<file path="config.mk">
export PLATFORM = asap7
export DESIGN_NAME = alu_mp_seq
export DESIGN_NICKNAME = d
export VERILOG_FILES = /design/src/rtl/alu_mp_seq.sv
export SDC_FILE = /design/constraint.sdc
export NUM_CORES = 1
export LEC_CHECK = 0
export BUFFER_PORTS_ARGS = -buffer_cell BUFx2_ASAP7_75t_R
export CAP_MARGIN = 25
export CELL_PAD_IN_SITES_DETAIL_PLACEMENT = 0
export CELL_PAD_IN_SITES_GLOBAL_PLACEMENT = 2
export CORE_ASPECT_RATIO = 1.4
export CORE_MARGIN = 1
export CORE_UTILIZATION = 37
export CORNER = TC
export DETAILED_ROUTE_END_ITERATION = 10
export MAX_ROUTING_LAYER = M5
export PLACE_DENSITY = 0.84
export SLEW_MARGIN = 20
export SYNTH_ARGS = -nofsm -noshare
export SYNTH_HDL_FRONTEND = slang
export SYNTH_SLANG_ARGS = --single-unit
</file>
<file path="constraint.sdc">
# times in ps, capacitances in fF
create_clock -name clk -period 290 [get_ports clk]
set_clock_uncertainty 20 [all_clocks]
set_input_delay 43.5 -clock clk [delete_from_list [all_inputs] [get_ports clk]]
set_output_delay 43.5 -clock clk [all_outputs]
set_load 1 [all_outputs]
</file>
<file path="src/rtl/alu_mp_seq.sv">
// Multi-precision add/sub sequencer: one WORDS*N-bit op driven through a shared N-bit alu, LSB word first.
// Latency WORDS clocks accept-to-rsp_valid; response held until rsp_ready. Optional ALU_SEQ_BACK2BACK_EN.
// Backpressure: req_ready only when idle (or retiring in DONE with ALU_SEQ_BACK2BACK_EN).
`ifndef ALU_ADD
`define ALU_ADD 6'd0
`endif

module alu_mp_seq #(
  parameter int N     = 8,
  parameter int WORDS = 4
) (
  input  logic                 clk,
  input  logic                 rst_n,
  input  logic                 req_valid,
  output logic                 req_ready,
  input  logic [1:0]           req_op,
  input  logic                 req_cin,
  input  logic [N*WORDS-1:0]   req_a,
  input  logic [N*WORDS-1:0]   req_b,
  output logic                 rsp_valid,
  input  logic                 rsp_ready,
  output logic [N*WORDS-1:0]   rsp_out,
  output logic                 rsp_cout,
  output logic                 rsp_overflow,
  output logic                 rsp_sign,
  output logic                 rsp_zero,
  output logic [N-1:0]         alu_a,
  output logic [N-1:0]         alu_b,
  output logic [5:0]           alu_op,
  output logic                 alu_cin,
  input  logic [N-1:0]         alu_out,
  input  logic                 alu_cout,
  input  logic                 alu_zero
);

  localparam int W  = N * WORDS;
  localparam int IW = (WORDS > 1) ? $clog2(WORDS) : 1;

  typedef enum logic [1:0] {S_IDLE, S_RUN, S_DONE} state_t;

  state_t          state_q, state_d;
  logic [IW-1:0]   idx_q, idx_d;
  logic [W-1:0]    a_q, a_d;
  logic [W-1:0]    b_q, b_d;
  logic            carry_q, carry_d;
  logic            zacc_q, zacc_d;
  logic [W-1:0]    out_q, out_d;
  logic            cout_q, cout_d;
  logic            ovf_q, ovf_d;
  logic            sign_q, sign_d;
  logic            zero_q, zero_d;
  logic            is_sub;

  assign is_sub    = (req_op == 2'd1);
  assign alu_op    = `ALU_ADD;
  assign rsp_valid = (state_q == S_DONE);
  assign rsp_out      = out_q;
  assign rsp_cout     = cout_q;
  assign rsp_overflow = ovf_q;
  assign rsp_sign     = sign_q;
  assign rsp_zero     = zero_q;

  always_comb begin
    state_d   = state_q;
    idx_d     = idx_q;
    a_d       = a_q;
    b_d       = b_q;
    carry_d   = carry_q;
    zacc_d    = zacc_q;
    out_d     = out_q;
    cout_d    = cout_q;
    ovf_d     = ovf_q;
    sign_d    = sign_q;
    zero_d    = zero_q;
    req_ready = 1'b0;
    alu_a     = '0;
    alu_b     = '0;
    alu_cin   = 1'b0;

    case (state_q)
      S_IDLE: req_ready = 1'b1;
      S_RUN: begin
        alu_a   = a_q[idx_q*N +: N];
        alu_b   = b_q[idx_q*N +: N];
        alu_cin = carry_q;
        out_d[idx_q*N +: N] = alu_out;
        carry_d = alu_cout;
        zacc_d  = zacc_q & alu_zero;
        if (idx_q == IW'(WORDS - 1)) begin
          cout_d  = alu_cout;
          zero_d  = zacc_q & alu_zero;
          sign_d  = alu_out[N-1];
          ovf_d   = (a_q[W-1] == b_q[W-1]) & (alu_out[N-1] != a_q[W-1]);
          state_d = S_DONE;
        end else begin
          idx_d = idx_q + IW'(1);
        end
      end
      S_DONE: begin
`ifdef ALU_SEQ_BACK2BACK_EN
        req_ready = rsp_ready;
`endif
        if (rsp_ready) state_d = S_IDLE;
      end
      default: state_d = S_IDLE;
    endcase

    // A new request overrides the DONE->IDLE retire when back-to-back is enabled.
    if (req_valid && req_ready) begin
      a_d     = req_a;
      b_d     = is_sub ? ~req_b : req_b;
      carry_d = is_sub ? ~req_cin : req_cin;
      zacc_d  = 1'b1;
      idx_d   = '0;
      state_d = S_RUN;
    end
  end

  always_ff @(posedge clk or negedge rst_n) begin
    if (!rst_n) begin
      state_q <= S_IDLE;
      idx_q   <= '0;
      a_q     <= '0;
      b_q     <= '0;
      carry_q <= 1'b0;
      zacc_q  <= 1'b0;
      out_q   <= '0;
      cout_q  <= 1'b0;
      ovf_q   <= 1'b0;
      sign_q  <= 1'b0;
      zero_q  <= 1'b0;
    end else begin
      state_q <= state_d;
      idx_q   <= idx_d;
      a_q     <= a_d;
      b_q     <= b_d;
      carry_q <= carry_d;
      zacc_q  <= zacc_d;
      out_q   <= out_d;
      cout_q  <= cout_d;
      ovf_q   <= ovf_d;
      sign_q  <= sign_d;
      zero_q  <= zero_d;
    end
  end

endmodule

</file>
<file path="asap7_excerpts/config.mk">
# Some lines of asap7/config.mk
# A value set with ?= is a default, which the design's own settings replace.
export DONT_USE_CELLS          = *x1p*_ASAP7* *xp*_ASAP7*
export DONT_USE_CELLS          += SDF* ICG*
export IO_PLACER_H             ?= M4
export IO_PLACER_V             ?= M5
export PLACE_DENSITY ?= 0.60
export MIN_ROUTING_LAYER       ?= M2
export MIN_CLK_ROUTING_LAYER   ?= M4
export MAX_ROUTING_LAYER       ?= M7
</file>
<file path="asap7_excerpts/tech.lef">
# Some lines of asap7/lef/asap7_tech_1x_201209.lef
LAYER M2
  TYPE ROUTING ;
  DIRECTION HORIZONTAL ;
  WIDTH 0.018 ;
  PITCH 0.045 0.036 ;
END M2
LAYER M3
  TYPE ROUTING ;
  DIRECTION VERTICAL ;
  PITCH 0.036 ;
  WIDTH 0.018 ;
END M3
LAYER M4
  TYPE ROUTING ;
  DIRECTION HORIZONTAL ;
  PITCH 0.048 ;
  WIDTH 0.024 ;
END M4
LAYER M5
  TYPE ROUTING ;
  DIRECTION VERTICAL ;
  PITCH 0.048 ;
  WIDTH 0.024 ;
END M5
LAYER M6
  TYPE ROUTING ;
  DIRECTION HORIZONTAL ;
  PITCH 0.064 ;
  WIDTH 0.032 ;
END M6
LAYER M7
  TYPE ROUTING ;
  DIRECTION VERTICAL ;
  PITCH 0.064 ;
  WIDTH 0.032 ;
  TYPE ROUTING ;
  DIRECTION VERTICAL ;
END M7
# Some lines of asap7/lef/asap7sc7p5t_28_R_1x_220121a.lef
SITE asap7sc7p5t
  CLASS CORE ;
  SIZE 0.054 BY 0.270 ;
END asap7sc7p5t
</file>
<file path="asap7_excerpts/setRC.tcl">
# Some lines of asap7/setRC.tcl
# Resistance in kohm and capacitance in fF, per um of wire. Final timing uses extracted values instead.
set_layer_rc -layer M2 -resistance 4.62311E-02 -capacitance 1.84542E-01
set_layer_rc -layer M3 -resistance 3.63251E-02 -capacitance 1.53955E-01
set_layer_rc -layer M4 -resistance 2.03083E-02 -capacitance 1.89434E-01
set_layer_rc -layer M5 -resistance 1.93005E-02 -capacitance 1.71593E-01
set_layer_rc -layer M6 -resistance 1.18619E-02 -capacitance 1.76146E-01
set_layer_rc -layer M7 -resistance 1.25311E-02 -capacitance 1.47030E-01
set_wire_rc -signal -resistance 3.23151E-02 -capacitance 1.73323E-01
set_wire_rc -clock -resistance 5.13971E-02 -capacitance 1.44549E-01
</file>
<file path="asap7_excerpts/cells.lib">
/* An excerpt, not the whole library; the values are those that the flow read. Cells: for some kinds
   of gate, the type with the most total area after synthesis (run 1). Some cells of the worst setup
   path after synthesis (run 1) are included. Delay tables are given for some arcs of that path, cut
   to the rows and columns near its slews and loads. Further tables are examples, with their first
   few index points only. Units and nominal conditions, the same in each file, are given once. Other
   cells, attributes and tables are omitted. */
/* asap7/lib/NLDM/asap7sc7p5t_AO_RVT_TT_nldm_211120.lib.gz */
library (asap7sc7p5t_AO_RVT_TT_nldm_211120) {
  delay_model : table_lookup;
  capacitive_load_unit (1,ff);
  leakage_power_unit : "1pW";
  time_unit : "1ps";
  voltage_unit : "1V";
  input_threshold_pct_fall : 50;
  input_threshold_pct_rise : 50;
  nom_temperature : 25;
  nom_voltage : 0.7;
  output_threshold_pct_fall : 50;
  output_threshold_pct_rise : 50;
  slew_lower_threshold_pct_fall : 10;
  slew_lower_threshold_pct_rise : 10;
  slew_upper_threshold_pct_fall : 90;
  slew_upper_threshold_pct_rise : 90;
  operating_conditions (PVT_0P7V_25C) {
    process : 1;
    temperature : 25;
    voltage : 0.7;
  }
  cell (AO21x1_ASAP7_75t_R) {
    area : 0.08748;
    leakage_power () {
      value : 121.333;
    }
    pin (Y) {
      direction : output;
      function : "(A1 * A2) + (B)";
    }
    pin (A1) {
      direction : input;
      capacitance : 0.556025;
    }
    pin (A2) {
      direction : input;
      capacitance : 0.57002;
    }
    pin (B) {
      direction : input;
      capacitance : 0.570737;
    }
  }
}
/* asap7/lib/NLDM/asap7sc7p5t_INVBUF_RVT_TT_nldm_220122.lib.gz */
library (asap7sc7p5t_INVBUF_RVT_TT_nldm_211120) {
  lu_table_template (delay_template_7x7_x1) {
    variable_1 : input_net_transition;
    variable_2 : total_output_net_capacitance;
  }
  cell (BUFx3_ASAP7_75t_R) {
    area : 0.08748;
    pin (Y) {
      direction : output;
      function : "A";
      timing () {
        related_pin : "A";
        timing_sense : positive_unate;
        timing_type : combinational;
        cell_rise (delay_template_7x7_x1) {
          index_1 ("20, 40");
          index_2 ("2.88, 5.76, 11.52");
          values ( \
            "22.7706, 26.961, 34.7612", \
            "28.069, 32.3295, 40.228" \
          );
        }
      }
    }
    pin (A) {
      direction : input;
      capacitance : 0.62959;
    }
  }
}
/* asap7/lib/NLDM/asap7sc7p5t_OA_RVT_TT_nldm_211120.lib.gz */
library (asap7sc7p5t_OA_RVT_TT_nldm_211120) {
  lu_table_template (delay_template_7x7_x1) {
    variable_1 : input_net_transition;
    variable_2 : total_output_net_capacitance;
  }
  cell (OA21x2_ASAP7_75t_R) {
    area : 0.10206;
    leakage_power () {
      value : 177.822;
    }
    pin (Y) {
      direction : output;
      function : "(A1 * B) + (A2 * B)";
      timing () {
        related_pin : "A2";
        timing_sense : positive_unate;
        timing_type : combinational;
        cell_fall (delay_template_7x7_x1) {
          index_1 ("10, 20");
          index_2 ("1.44, 2.88, 5.76");
          values ( \
            "25.1128, 28.5773, 34.3032", \
            "28.2634, 31.7266, 37.4671" \
          );
        }
      }
    }
    pin (A1) {
      direction : input;
      capacitance : 0.554684;
    }
    pin (A2) {
      direction : input;
      capacitance : 0.584891;
    }
    pin (B) {
      direction : input;
      capacitance : 0.572654;
    }
  }
}
/* asap7/lib/NLDM/asap7sc7p5t_SEQ_RVT_TT_nldm_220123.lib */
library (asap7sc7p5t_SEQ_RVT_TT_nldm_220123) {
  lu_table_template (delay_template_7x7) {
    variable_1 : input_net_transition;
    variable_2 : total_output_net_capacitance;
  }
  power_lut_template (passive_power_template_7x1) {
    variable_1 : input_transition_time;
  }
  cell (DFFASRHQNx1_ASAP7_75t_R) {
    area : 0.37908;
    leakage_power () {
      value : 288.555;
    }
    pin (QN) {
      direction : output;
      function : "IQN";
      timing () {
        related_pin : "CLK";
        timing_sense : non_unate;
        timing_type : rising_edge;
        cell_rise (delay_template_7x7) {
          index_1 ("5, 10");
          index_2 ("0.72, 1.44, 2.88, 5.76");
          values ( \
            "51.286, 56.4726, 65.0016, 79.1087", \
            "53.0107, 58.1956, 66.7304, 80.8384" \
          );
        }
      }
    }
    pin (CLK) {
      direction : input;
      capacitance : 0.462899;
      internal_power () {
        when : "(!D * !RESETN * !SETN * !QN)";
        rise_power (passive_power_template_7x1) {
          index_1 ("5, 10");
          values ( \
            "0.267014, 0.264108" \
          );
        }
      }
    }
    pin (D) {
      direction : input;
      capacitance : 0.561679;
    }
    pin (RESETN) {
      direction : input;
      capacitance : 0.73979;
    }
    pin (SETN) {
      direction : input;
      capacitance : 1.07945;
    }
    ff (IQN,IQNN) {
      clear : "!SETN";
      clocked_on : "CLK";
      next_state : "!D";
      preset : "!RESETN";
    }
  }
}
/* asap7/lib/NLDM/asap7sc7p5t_SIMPLE_RVT_TT_nldm_211120.lib.gz */
library (asap7sc7p5t_SIMPLE_RVT_TT_nldm_211120) {
  lu_table_template (delay_template_7x7_x1) {
    variable_1 : input_net_transition;
    variable_2 : total_output_net_capacitance;
  }
  cell (NAND2x1_ASAP7_75t_R) {
    area : 0.08748;
    leakage_power () {
      value : 91.2355;
    }
    pin (Y) {
      direction : output;
      function : "(!A) + (!B)";
      timing () {
        related_pin : "B";
        timing_sense : negative_unate;
        timing_type : combinational;
        cell_fall (delay_template_7x7_x1) {
          index_1 ("20, 40, 80");
          index_2 ("0.72, 1.44");
          values ( \
            "10.2158, 13.1088", \
            "12.9037, 16.8992", \
            "15.9811, 21.3879" \
          );
        }
      }
    }
    pin (A) {
      direction : input;
      capacitance : 0.990183;
    }
    pin (B) {
      direction : input;
      capacitance : 0.990331;
    }
  }
  cell (XOR2x2_ASAP7_75t_R) {
    area : 0.16038;
    leakage_power () {
      value : 239.295;
    }
    pin (Y) {
      direction : output;
      function : "(A * !B) + (!A * B)";
    }
    pin (A) {
      direction : input;
      capacitance : 0.920837;
    }
    pin (B) {
      direction : input;
      capacitance : 0.972031;
    }
  }
}
</file>
* Use of the excerpt's cells after synthesis (run 1)
** Instances and area
- DFFASRHQNx1 :: count 106, area 40.182 µm²
- OA21x2 :: count 65, area 6.634 µm²
- NAND2x1 :: count 66, area 5.774 µm²
- XOR2x2 :: count 32, area 5.132 µm²
- AO21x1 :: count 41, area 3.587 µm²
- BUFx3 :: count 14, area 1.225 µm²
- types not in the excerpt (25) :: count 243, area 20.179 µm²
- all cells :: count 567, area 82.712 µm²

* Cell delays on the worst setup path before layout (run 1)
OpenSTA, ideal clock, no wires.
** Start of the path
- Path kind :: register to output
- Clock arrival at the launching flip-flop :: 0.0 ps
** Arcs
- DFFASRHQNx1 :: pins CLK->QN, transitions rise->rise, input slew 0.0 ps, fanout 5, output load 2.86 fF, cell delay 63.1 ps, arrival at the output 63.1 ps
- BUFx3 :: pins A->Y, transitions rise->rise, input slew 39.1 ps, fanout 10, output load 7.45 fF, cell delay 34.4 ps, arrival at the output 97.5 ps
- BUFx3 :: pins A->Y, transitions rise->rise, input slew 26.4 ps, fanout 10, output load 9.89 fF, cell delay 34.3 ps, arrival at the output 131.8 ps
- NAND2x1 :: pins B->Y, transitions rise->fall, input slew 33.1 ps, fanout 1, output load 0.39 fF, cell delay 10.3 ps, arrival at the output 142.1 ps
- OA211x2 :: pins B->Y, transitions fall->fall, input slew 11.6 ps, fanout 1, output load 0.58 fF, cell delay 35.0 ps, arrival at the output 177.1 ps
- OA21x2 :: pins A2->Y, transitions fall->fall, input slew 12.7 ps, fanout 1, output load 1.00 fF, cell delay 24.9 ps, arrival at the output 202.0 ps
** At the end point
- Arrival time :: 202.0 ps
- Data required time :: 226.5 ps
- Path slack :: 24.5 ps

==> impl_metrics.ini, run 1 <==
[critical_path]
path_cells = BUFx6f, BUFx12f, NAND2x1, OA211x2, OA21x2, BUFx2
worstPathArrival_ps = 277
endpoint_kind = primary output
crit_required_ps = 227
slowest_stage = DFFASRHQNx1
critPathTopFamily = buffers and inverters
cp.buffers_inverters = 3
worstSetupPathType = register to primary output
crit_start = idx_q[0]
start_kind = register
r2r_start = idx_q[0]
crit_path_max_fanout = 18
max_stage_delay_ps = 63

[detailed_routing]
drtIter0Drc = 128
postRouteWirelength_um = 1870
drtAntennaViolNets = 0
drc = 0
firstDrtPassIters = 6
wl_per_cell_um = 1.75
routed_via_density = 5.75
vias = 6152

[cells_and_area]
antenna_cells = 0
ff_latch_area_um2 = 40.2
post-route-util_pct = 50.6
num-nets-final = 1015
final_cell_count_no_fill = 1069
nFillCells = 1139
area_growth_pct = 35.1
layout-drive-gt1-share_pct = 53.6
multiInputGateArea_um2 = 34.4

[yosys]
yosys.area.top_type = DFFASRHQNx1
async_reset_ff_share_pct = 100
yosys_warnings = 1
synth_xor_area_share_pct = 6.40
synth_common_cells = DFFASRHQNx1 (106), INVx1 (74), NAND2x1 (66), OA21x2 (65), AO21x1 (41)
synthTopCellsByArea = DFFASRHQNx1 (49%), OA21x2 (8.0%), NAND2x1 (7.0%)
yosys.area_share.simple_pct = 15.9
synth_comb_area_leader = compound AO/OA/AOI/OAI gates
synthCells = 567
ys_seq_elements = 106
synth_compound_area_share_pct = 19.2
synthMostInstantiatedCell = DFFASRHQNx1
synth.avg_cell_area_um2 = 0.146
synthDistinctLibCells = 31
synthAdderAreaFrac_pct = 0
netlist.area_leader.share_pct = 48.6
synthFlopType = DFFASRHQNx1
syn_area_um2 = 82.7
yosysSeqAreaShare_pct = 48.6

[sta]
fin_hold_ws_ps = 2.65
maxSlewViolCount = 0
max_slew_margin_pct = 39.4
setup_slack_ps = -50.8
rsz0062_at_grt = true
hold_viol_final = 0
setup_viol_count_final = 16
min_period_ps = 341
fmax_mhz = 2930
tns_ps = -770
tightest_slew_ps = 194
fin_crit_sh_pct = 118

[power]
swShare_pct = 35.6
clockPowerShare_pct = 9.1
intPower_w = 0.00161
pwr-share-comb_pct = 55.8
leakagePower_nw = 78.7
peakVddDrop_mv = 5.47
p_per_area_nw_per_um2 = 22300
power.switching_w = 0.000889
power_frac_seq_pct = 35.1

[clock_tree]
clk_latency_ps = 67
h-tree-depth = 3
cts_buffer_depth = 2
numCtsBuffers = 9
cts_root_buffer = BUFx4
clk_pin_slew_worst_paths_ps = 31
cts_sinks = 106
cts_tree = built

[grt]
grt-ovfl-total = 0
grt.total_usage_pct = 10.3
grt_max_degree = 107
grt_pass1_vias = 6107
grt_first_pass_wirelength_um = 2930

[floorplan]
die_h_um = 19.7
dieWidth_um = 14.6
initial_core_util_pct = 37.5
die-area_um2 = 288
fp-row-count = 65
core_um2 = 221
ios = 142

[place]
placedCellCount = 918
hpwl_um = 1330
port_buffers = 135
routabilityCongestion = 0.598

[status]
status = finished, violations left
violations = negative setup slack

[run]
drv_cap = 0

[min_path]
worstHoldStart = alu_zero
hold_path_class = input pin to register
-- worst min-delay path, delay by kind of cell --
family | cells | cell delay (ps)
buffers and inverters | 3 | 42
AO/OA/AOI/OAI | 1 | 7
AND/OR/NAND/NOR | 1 | 16
-- power by group through the flow --
stage / sequential, W / combinational (W) / clock (W)
after floorplan: 0.000873 / 0.00105 / 0
after global placement: 0.000897 / 0.00125 / 0
after detailed placement: 0.000901 / 0.00126 / 0
after CTS: 0.000875 / 0.00136 / 0.000233
after global routing: 0.000889 / 0.00147 / 0.000245
final: 0.000875 / 0.00139 / 0.000227
-- layer usage --
| layer | GRT usage, % | up-vias | wire [µm] |
|---|---|---|---|
| M1 | - | 2408 | - |
| M2 | 17.3 | 3361 | 728 |
| M3 | 16.5 | 298 | 928 |
| M4 | 1.60 | 85 | 112 |
| M5 | 3.33 | 0 | 99 |
| M6 | - | 0 | 0 |
| M7 | - | - | 0 |
-- final timing paths --
| check | endpoint | slack (ps) | depth (start not counted) |
|---|---|---|---|
| worst max register to register | rsp_out[20] | 5 | 7 |
| worst max-delay path | alu_b[3] | -51 | 6 |
| min in group asynchronous | rsp_out[4] | 3 | 4 |
| worst min register to register | rsp_zero | 36 | 1 |
| worst min-delay path | rsp_zero | 3 | 5 |
| max in group asynchronous | a_q[21] | 184 | 4 |
-- flip-flops by register name, summed over array words and instances, names as in the netlist --
register      count
a_q              32
rsp_cout          1
idx_q             2
rsp_overflow      1
b_q              32
zacc_q            1
rsp_out          32
rsp_sign          1
rsp_zero          1
carry_q           1
state_q           2
-- cell type report --
| class | instances | share of cell area (%) |
|---|---|---|
| Inverter | 77 | 3.11 |
| Timing Repair Buffer | 290 | 20.9 |
| Tap cell | 130 | 3.39 |
| Tie cell | 112 | 4.38 |
| Sequential cell | 106 | 36.0 |
| Multi-Input combinational cell | 337 | 30.8 |
| Timing Repair inverter | 1 | 0.0522 |
| Clock inverter | 6 | 0.561 |
| Clock buffer | 10 | 0.887 |
-- timing repair --
action / CTS / global route
setup endpoints to repair: 19 / 26
cloned: 2 / 0
setup buffers: 7 / 5
gates resized for setup: 8 / 12
hold buffers: 109 / 12
endpoints found under the hold margin: 209 / 12
pin swaps: 0 / 0
-- stage by stage --
step | total power (W) | worst slack (ps) | area (µm²)
3_3_place_gp | 0.00215 | 15.2 | 99.1
2_1_floorplan | 0.00192 | 24.5 | 87.5
3_5_place_dp | 0.00216 | 9.59 | 99.1
5_1_grt | 0.00260 | -60.5 | 112
4_1_cts | 0.00247 | -51.8 | 110
6_report | 0.00249 | -50.8 | 112
-- cell usage in the layout, fill, tap and decap left out, drive strengths merged --
cell type	n
OA211	35
OR3	4
TIELO	6
AND2	29
NAND2	67
AO21	53
AOI21	2
AND3	3
DFFASRHQN	106
AND4	2
INV	84
BUF	300
OAI21	1
OR2	17
XOR2	32
OR4	2
TIEHI	106
OA21	65
XNOR2	1
NOR2	24
-- cell families after synthesis --
group / after synthesis
other cells: 2
buf+inv: 122
simple gates: 148
xor+xnor: 33
flops: 106
compound gates: 156
Power figures use the tool's default switching activity.
==> run 2: changes to the inputs <==
GPL_TIMING_DRIVEN = 0   (was default)
==> run 2 against run 1 <==
- the run still ends with negative setup slack unresolved
- maximum frequency fell by 1.8%
- final cell count is 2.5% higher
- via count is 1.6% higher
- utilization is 1.2 points higher
- global-route usage grew 0.43 points
- register-to-register slack got worse by 5 ps
- combinational power up 3%
- first-iteration DRC count is 24% higher
- non-clock buffer count grew 28
- largest power group unchanged
==> impl_metrics.ini, run 2 (same netlist as run 1, synthesis figures left out) <==
[cells_and_area]
final_common_cell = BUFx2
layout-drive-gt1-share_pct = 54.9
antenna_cells = 0
ff_latch_area_um2 = 40.2
post-route-util_pct = 51.9
final_cell_mix = BUFx2 (270), DFFASRHQNx1 (106), TIEHIx1 (106), INVx1 (74), NAND2x1 (66)
num-nets-final = 1042
multiInputGateArea_um2 = 34.3
nFillCells = 1215
area_growth_pct = 38.4
final_cell_count_no_fill = 1096

[floorplan]
initial_core_util_pct = 37.5
core_um2 = 221
die_h_um = 19.7
dieWidth_um = 14.6
die-area_um2 = 288
ios = 142
fp-row-count = 65

[grt]
grt_first_pass_wirelength_um = 3020
grt-ovfl-total = 0
grt_pass1_vias = 6154
grt_max_degree = 47
grt.total_usage_pct = 10.8

[detailed_routing]
routed.top_layer = M5
routed_via_density = 5.70
wl_m2_um = 709
firstDrtPassIters = 4
postRouteWirelength_um = 1950
drc = 0
drtIter0Drc = 159
wl_m4_um = 151
m3_length_um = 998
drtAntennaViolNets = 0
wl_per_cell_um = 1.78
vias = 6251

[run]
drv_cap = 0

[place]
post-place-ws_ps = -11.3
placedCellCount = 944
port_buffers = 135
routabilityCongestion = 0.637
hpwl_um = 1480

[status]
violations = negative setup slack
status = finished, violations left

[power]
peakVddDrop_mv = 5.76
leakagePower_nw = 83.1
p_per_area_nw_per_um2 = 22200

[critical_path]
endpoint_kind = primary output
worstSetupPathType = register to primary output
crit_required_ps = 227
worstPathArrival_ps = 284
start_kind = register
crit_path_max_fanout = 10

[sta]
tns_ps = -890
tightest_slew_ps = 121
fin_crit_sh_pct = 120
maxSlewViolCount = 0
fmax_mhz = 2880
min_period_ps = 347
fin_hold_ws_ps = 3.79
setup_viol_count_final = 16
setup_slack_ps = -57.2
rsz0062_at_grt = true
max_slew_margin_pct = 62.3
hold_viol_final = 0

[clock_tree]
cts_buffer_depth = 2
h-tree-depth = 3
numCtsBuffers = 9
clk_pin_slew_worst_paths_ps = 32
cts_tree = built
cts_root_buffer = BUFx4
clk_latency_ps = 69
cts_sinks = 106

[min_path]
hold_path_class = input pin to register
## run 2: cell types whose count changed in the layout (fill, tap and decap cells not counted), moves of 2 or more
cell    delta
AND2x2     +2
BUFx6f     +2
BUFx2     +17
INVx6      -2
BUFx3      +6
AND2x4     -2
## run 2: final cells by class
type,count,area share (%)
Buffer,45,4.46
Clock buffer,10,0.981
Clock inverter,6,0.700
Inverter,77,3.02
Multi-Input combinational cell,337,30.0
Sequential cell,106,35.1
Tap cell,130,3.31
Tie cell,112,4.28
Timing Repair Buffer,273,18.2
## run 2: metrics by stage
step                instance area (µm²)  total power (W)
detailed placement                  102          0.00223
floorplan                          87.5          0.00192
CTS                                 113          0.00253
global route                        114          0.00264
finish                              114          0.00254
global placement                    101          0.00222
## run 2: per-layer routing
layer  up-vias  track usage (%)
M3         320             17.6
M4          87             2.23
M2        3382             17.6
M5           0             2.81
M7           -                -
M6           0                -
M1        2462                -
## run 2: worst max-delay path, cell delays in order, from the launching register on
cell,delay (ps)
DFFASRHQNx1,69
BUFx6f,27
BUFx6f,25
NAND2x1,10
OA211x2,37
OA21x2,25
BUFx2,20
## run 2: path summary, 6_finish.rpt
kind                       startpoint     endpoint  slack, ps  cells past startpoint
max                          idx_q[0]     alu_b[1]        -57                      6
min                          req_a[4]       a_q[4]          4                      4
max reg2reg                  idx_q[0]  rsp_out[22]        0.1                      8
min reg2reg                  rsp_zero     rsp_zero         36                      1
max in group asynchronous       rst_n       a_q[1]        158                      6
min in group asynchronous       rst_n  rsp_out[18]         15                      5
## run 2: power breakdown
| group | internal (W) | switching (W) | total, W |
|---|---|---|---|
| Combinational | 0.000812 | 0.000615 | 0.00143 |
| Clock | 0.0000833 | 0.000155 | 0.000238 |
| Sequential | 0.000744 | 0.000131 | 0.000876 |
| Total | 0.00164 | 0.000901 | 0.00254 |
## run 2: timing repair
item,in CTS,in global routing
resized for setup,14,3
cloned,0,0
hold buffers,106,16
setup buffers,7,7
endpoints found under the hold margin,128,17
endpoints found under the setup margin,16,27
==> run 3: changes to the inputs <==
ABC_AREA = 1   (was default)
CORE_MARGIN = 1.5   (was 1)
CORE_UTILIZATION = 38   (was 37)
==> run 3 against run 2 <==
- the flow still finishes with violations (negative setup slack)
- synthesized area is 8.7% higher
- critical path type unchanged
- utilization up 2.3 points
- critical endpoint is now alu_a[2]
- synthesized cell count is 4.9% higher
- sequential power rose by 2%
==> impl_metrics.ini, run 3 <==
[sta]
maxSlewViolCount = 0
fmax_mhz = 3050
tightest_slew_ps = 80.4
hold_viol_final = 0
setup_slack_ps = -37.7
rsz0062_at_grt = true
fin_crit_sh_pct = 113
setup_viol_count_final = 17
max_slew_margin_pct = 74.9
min_period_ps = 328

[floorplan]
fp-row-count = 66
initial_core_util_pct = 38.9
die_h_um = 21.2
core_um2 = 231
die-area_um2 = 339
ios = 142
dieWidth_um = 16.0

[detailed_routing]
wl_per_cell_um = 1.88
firstDrtPassIters = 2
drtIter0Drc = 114
vias = 6642
drtAntennaViolNets = 0
drc = 0
routed_via_density = 5.76
postRouteWirelength_um = 2170

[yosys]
synth_common_cells = OAI21x1 (126), DFFASRHQNx1 (106), NOR2x1 (70), AO21x1 (58), NAND2x1 (53)
async_reset_ff_share_pct = 100
yosys_warnings = 1
synthTopCellsByArea = DFFASRHQNx1 (45%), OAI21x1 (16%), NOR2x1 (6.8%)
synthFlopType = DFFASRHQNx1
ys_seq_elements = 106
netlist.area_leader.share_pct = 44.7
yosys.area.top_type = DFFASRHQNx1
synthMostInstantiatedCell = OAI21x1
yosysSeqAreaShare_pct = 44.7
synthCells = 595
syn_area_um2 = 89.9
synthDistinctLibCells = 27
synth.avg_cell_area_um2 = 0.151

[cells_and_area]
final_common_cell = BUFx2
final_cell_mix = BUFx2 (287), OAI21x1 (126), DFFASRHQNx1 (106), TIEHIx1 (106), NOR2x1 (68)
final_cell_count_no_fill = 1153
ff_latch_area_um2 = 40.2
postLayoutCellArea_um2 = 125
nFillCells = 1237
num-nets-final = 1098
layout-drive-gt1-share_pct = 40.6
multiInputGateArea_um2 = 42.0
antenna_cells = 0
area_growth_pct = 39.0

[clock_tree]
numCtsBuffers = 9
clk_latency_ps = 67
cts_tree = built
cts_sinks = 106
cts_buffer_depth = 2
clk_pin_slew_worst_paths_ps = 29
h-tree-depth = 3
cts_root_buffer = BUFx4

[critical_path]
max_stage_delay_ps = 64
worstSetupPathType = register to primary output
crit_required_ps = 227
cp.buffers_inverters = 4
slowest_stage = DFFASRHQNx1
r2r_cells = 7
crit_path_max_fanout = 7
endpoint_kind = primary output
crit_start = idx_q[0]
r2r_start = state_q[0]
rrSetupSlack_ps = 12
r2r_end = a_q[22]
worstPathArrival_ps = 264
path_cells = BUFx6f, INVx8, BUFx12f, NOR2x1, OAI21x1, AOI21x1, BUFx2
start_kind = register
critPathTopFamily = buffers and inverters

[place]
placedInstanceArea_um2 = 109
hpwl_um = 1690
placedCellCount = 973
port_buffers = 134
routabilityCongestion = 0.596

[power]
p_per_area_nw_per_um2 = 21700
peakVddDrop_mv = 7.44
leakagePower_nw = 87.5

[min_path]
hold_path_end = carry_q
whs_path_depth = 5
hold_path_class = input pin to register
worstHoldStart = req_op[1]

[grt]
grt_pass1_vias = 6805
grt-ovfl-total = 0
grt.total_usage_pct = 10.2
grt_max_degree = 49
grt_first_pass_wirelength_um = 3450

[status]
status = finished, violations left
violations = negative setup slack

[run]
drv_cap = 0
[run 3: changes by cell type after synthesis, sizes merged, moves of 3 or more]
cell	before	now
AND2	29	1
AO21	53	58
AOI21	2	18
INV	77	56
NAND2	67	61
NOR2	24	74
NOR3	0	3
OA21	65	0
OA211	35	0
OAI21	1	126
OR2	17	0
OR3	4	8
[run 3: cell type report]
cell class,count,area share (%)
Tap cell,132,3.08
Multi-Input combinational cell,387,33.6
Sequential cell,106,32.1
Inverter,56,2.16
Clock inverter,1,0.0700
Tie cell,112,3.92
Buffer,44,4.99
Timing Repair Buffer,301,18.8
Clock buffer,14,1.29
[run 3: cell families after synthesis]
kind of cell	count (synthesis)	synth area share, %
xor gates and xnor gates	32	5.71
AOI/OAI and AO/OA	203	24.5
buffers and inverters	101	8.88
DFF	106	44.7
and+or+nand+nor	151	16.1
other	2	0.0973
[run 3: stage by stage]
| step | TNS, ps | total power, W | hold WS, ps | setup WS, ps | util, % |
|---|---|---|---|---|---|
| detailed placement | -140 | 0.00231 | 32.9 | -16.1 | 47.3 |
| CTS | -630 | 0.00268 | 0.0725 | -40.5 | 53.5 |
| global placement | -131 | 0.00229 | 37.0 | -15.3 | 46.9 |
| floorplan | 0 | 0.00199 | 2.34 | 32.2 | - |
| finish | -575 | 0.00271 | 3.22 | -37.7 | 54.1 |
| global route | -810 | 0.00282 | 0.332 | -51.1 | 54.1 |
[run 3: what timing repair did]
| item | 4_1_cts | 5_1_grt |
|---|---|---|
| resized for setup | 37 | 12 |
| endpoints found under the hold margin | 124 | 3 |
| setup buffers | 9 | 7 |
| hold buffers | 143 | 3 |
| cloned | 3 | 1 |
| pin swaps | 3 | 2 |
| setup endpoints to repair | 19 | 19 |
[run 3: how the worst max path moves through the flow]
stage | end | depth (start not counted) | slack, ps
floorplan | alu_a[0] | 4 | 32
global placement | alu_a[4] | 5 | -15
detailed placement | alu_a[4] | 5 | -16
CTS | alu_a[7] | 7 | -40
global route | alu_b[6] | 7 | -51
finish | alu_a[2] | 7 | -38
[run 3: where the power goes]
part / internal [W] / switching [W]
Clock: 0.000102 / 0.000134
Sequential: 0.000734 / 0.000160
Combinational: 0.000733 / 0.000845
Total: 0.00157 / 0.00114
[run 3: per-layer routing]
metal	global-route usage, %	routed length (µm)	up-vias
M3	17.5	1160	301
M4	1.90	133	87
M6	-	0	0
M1	-	-	2635
M5	3.00	109	0
M2	15.6	763	3619
M7	-	0	-
[run 3: worst reg2reg max path, stage delays in order (launching register included)]
cell         delay (ps)
DFFASRHQNx1          69
BUFx3                28
BUFx3                24
AND3x1               30
BUFx6f               22
BUFx3                32
NAND2x1              24
OAI21x1              11
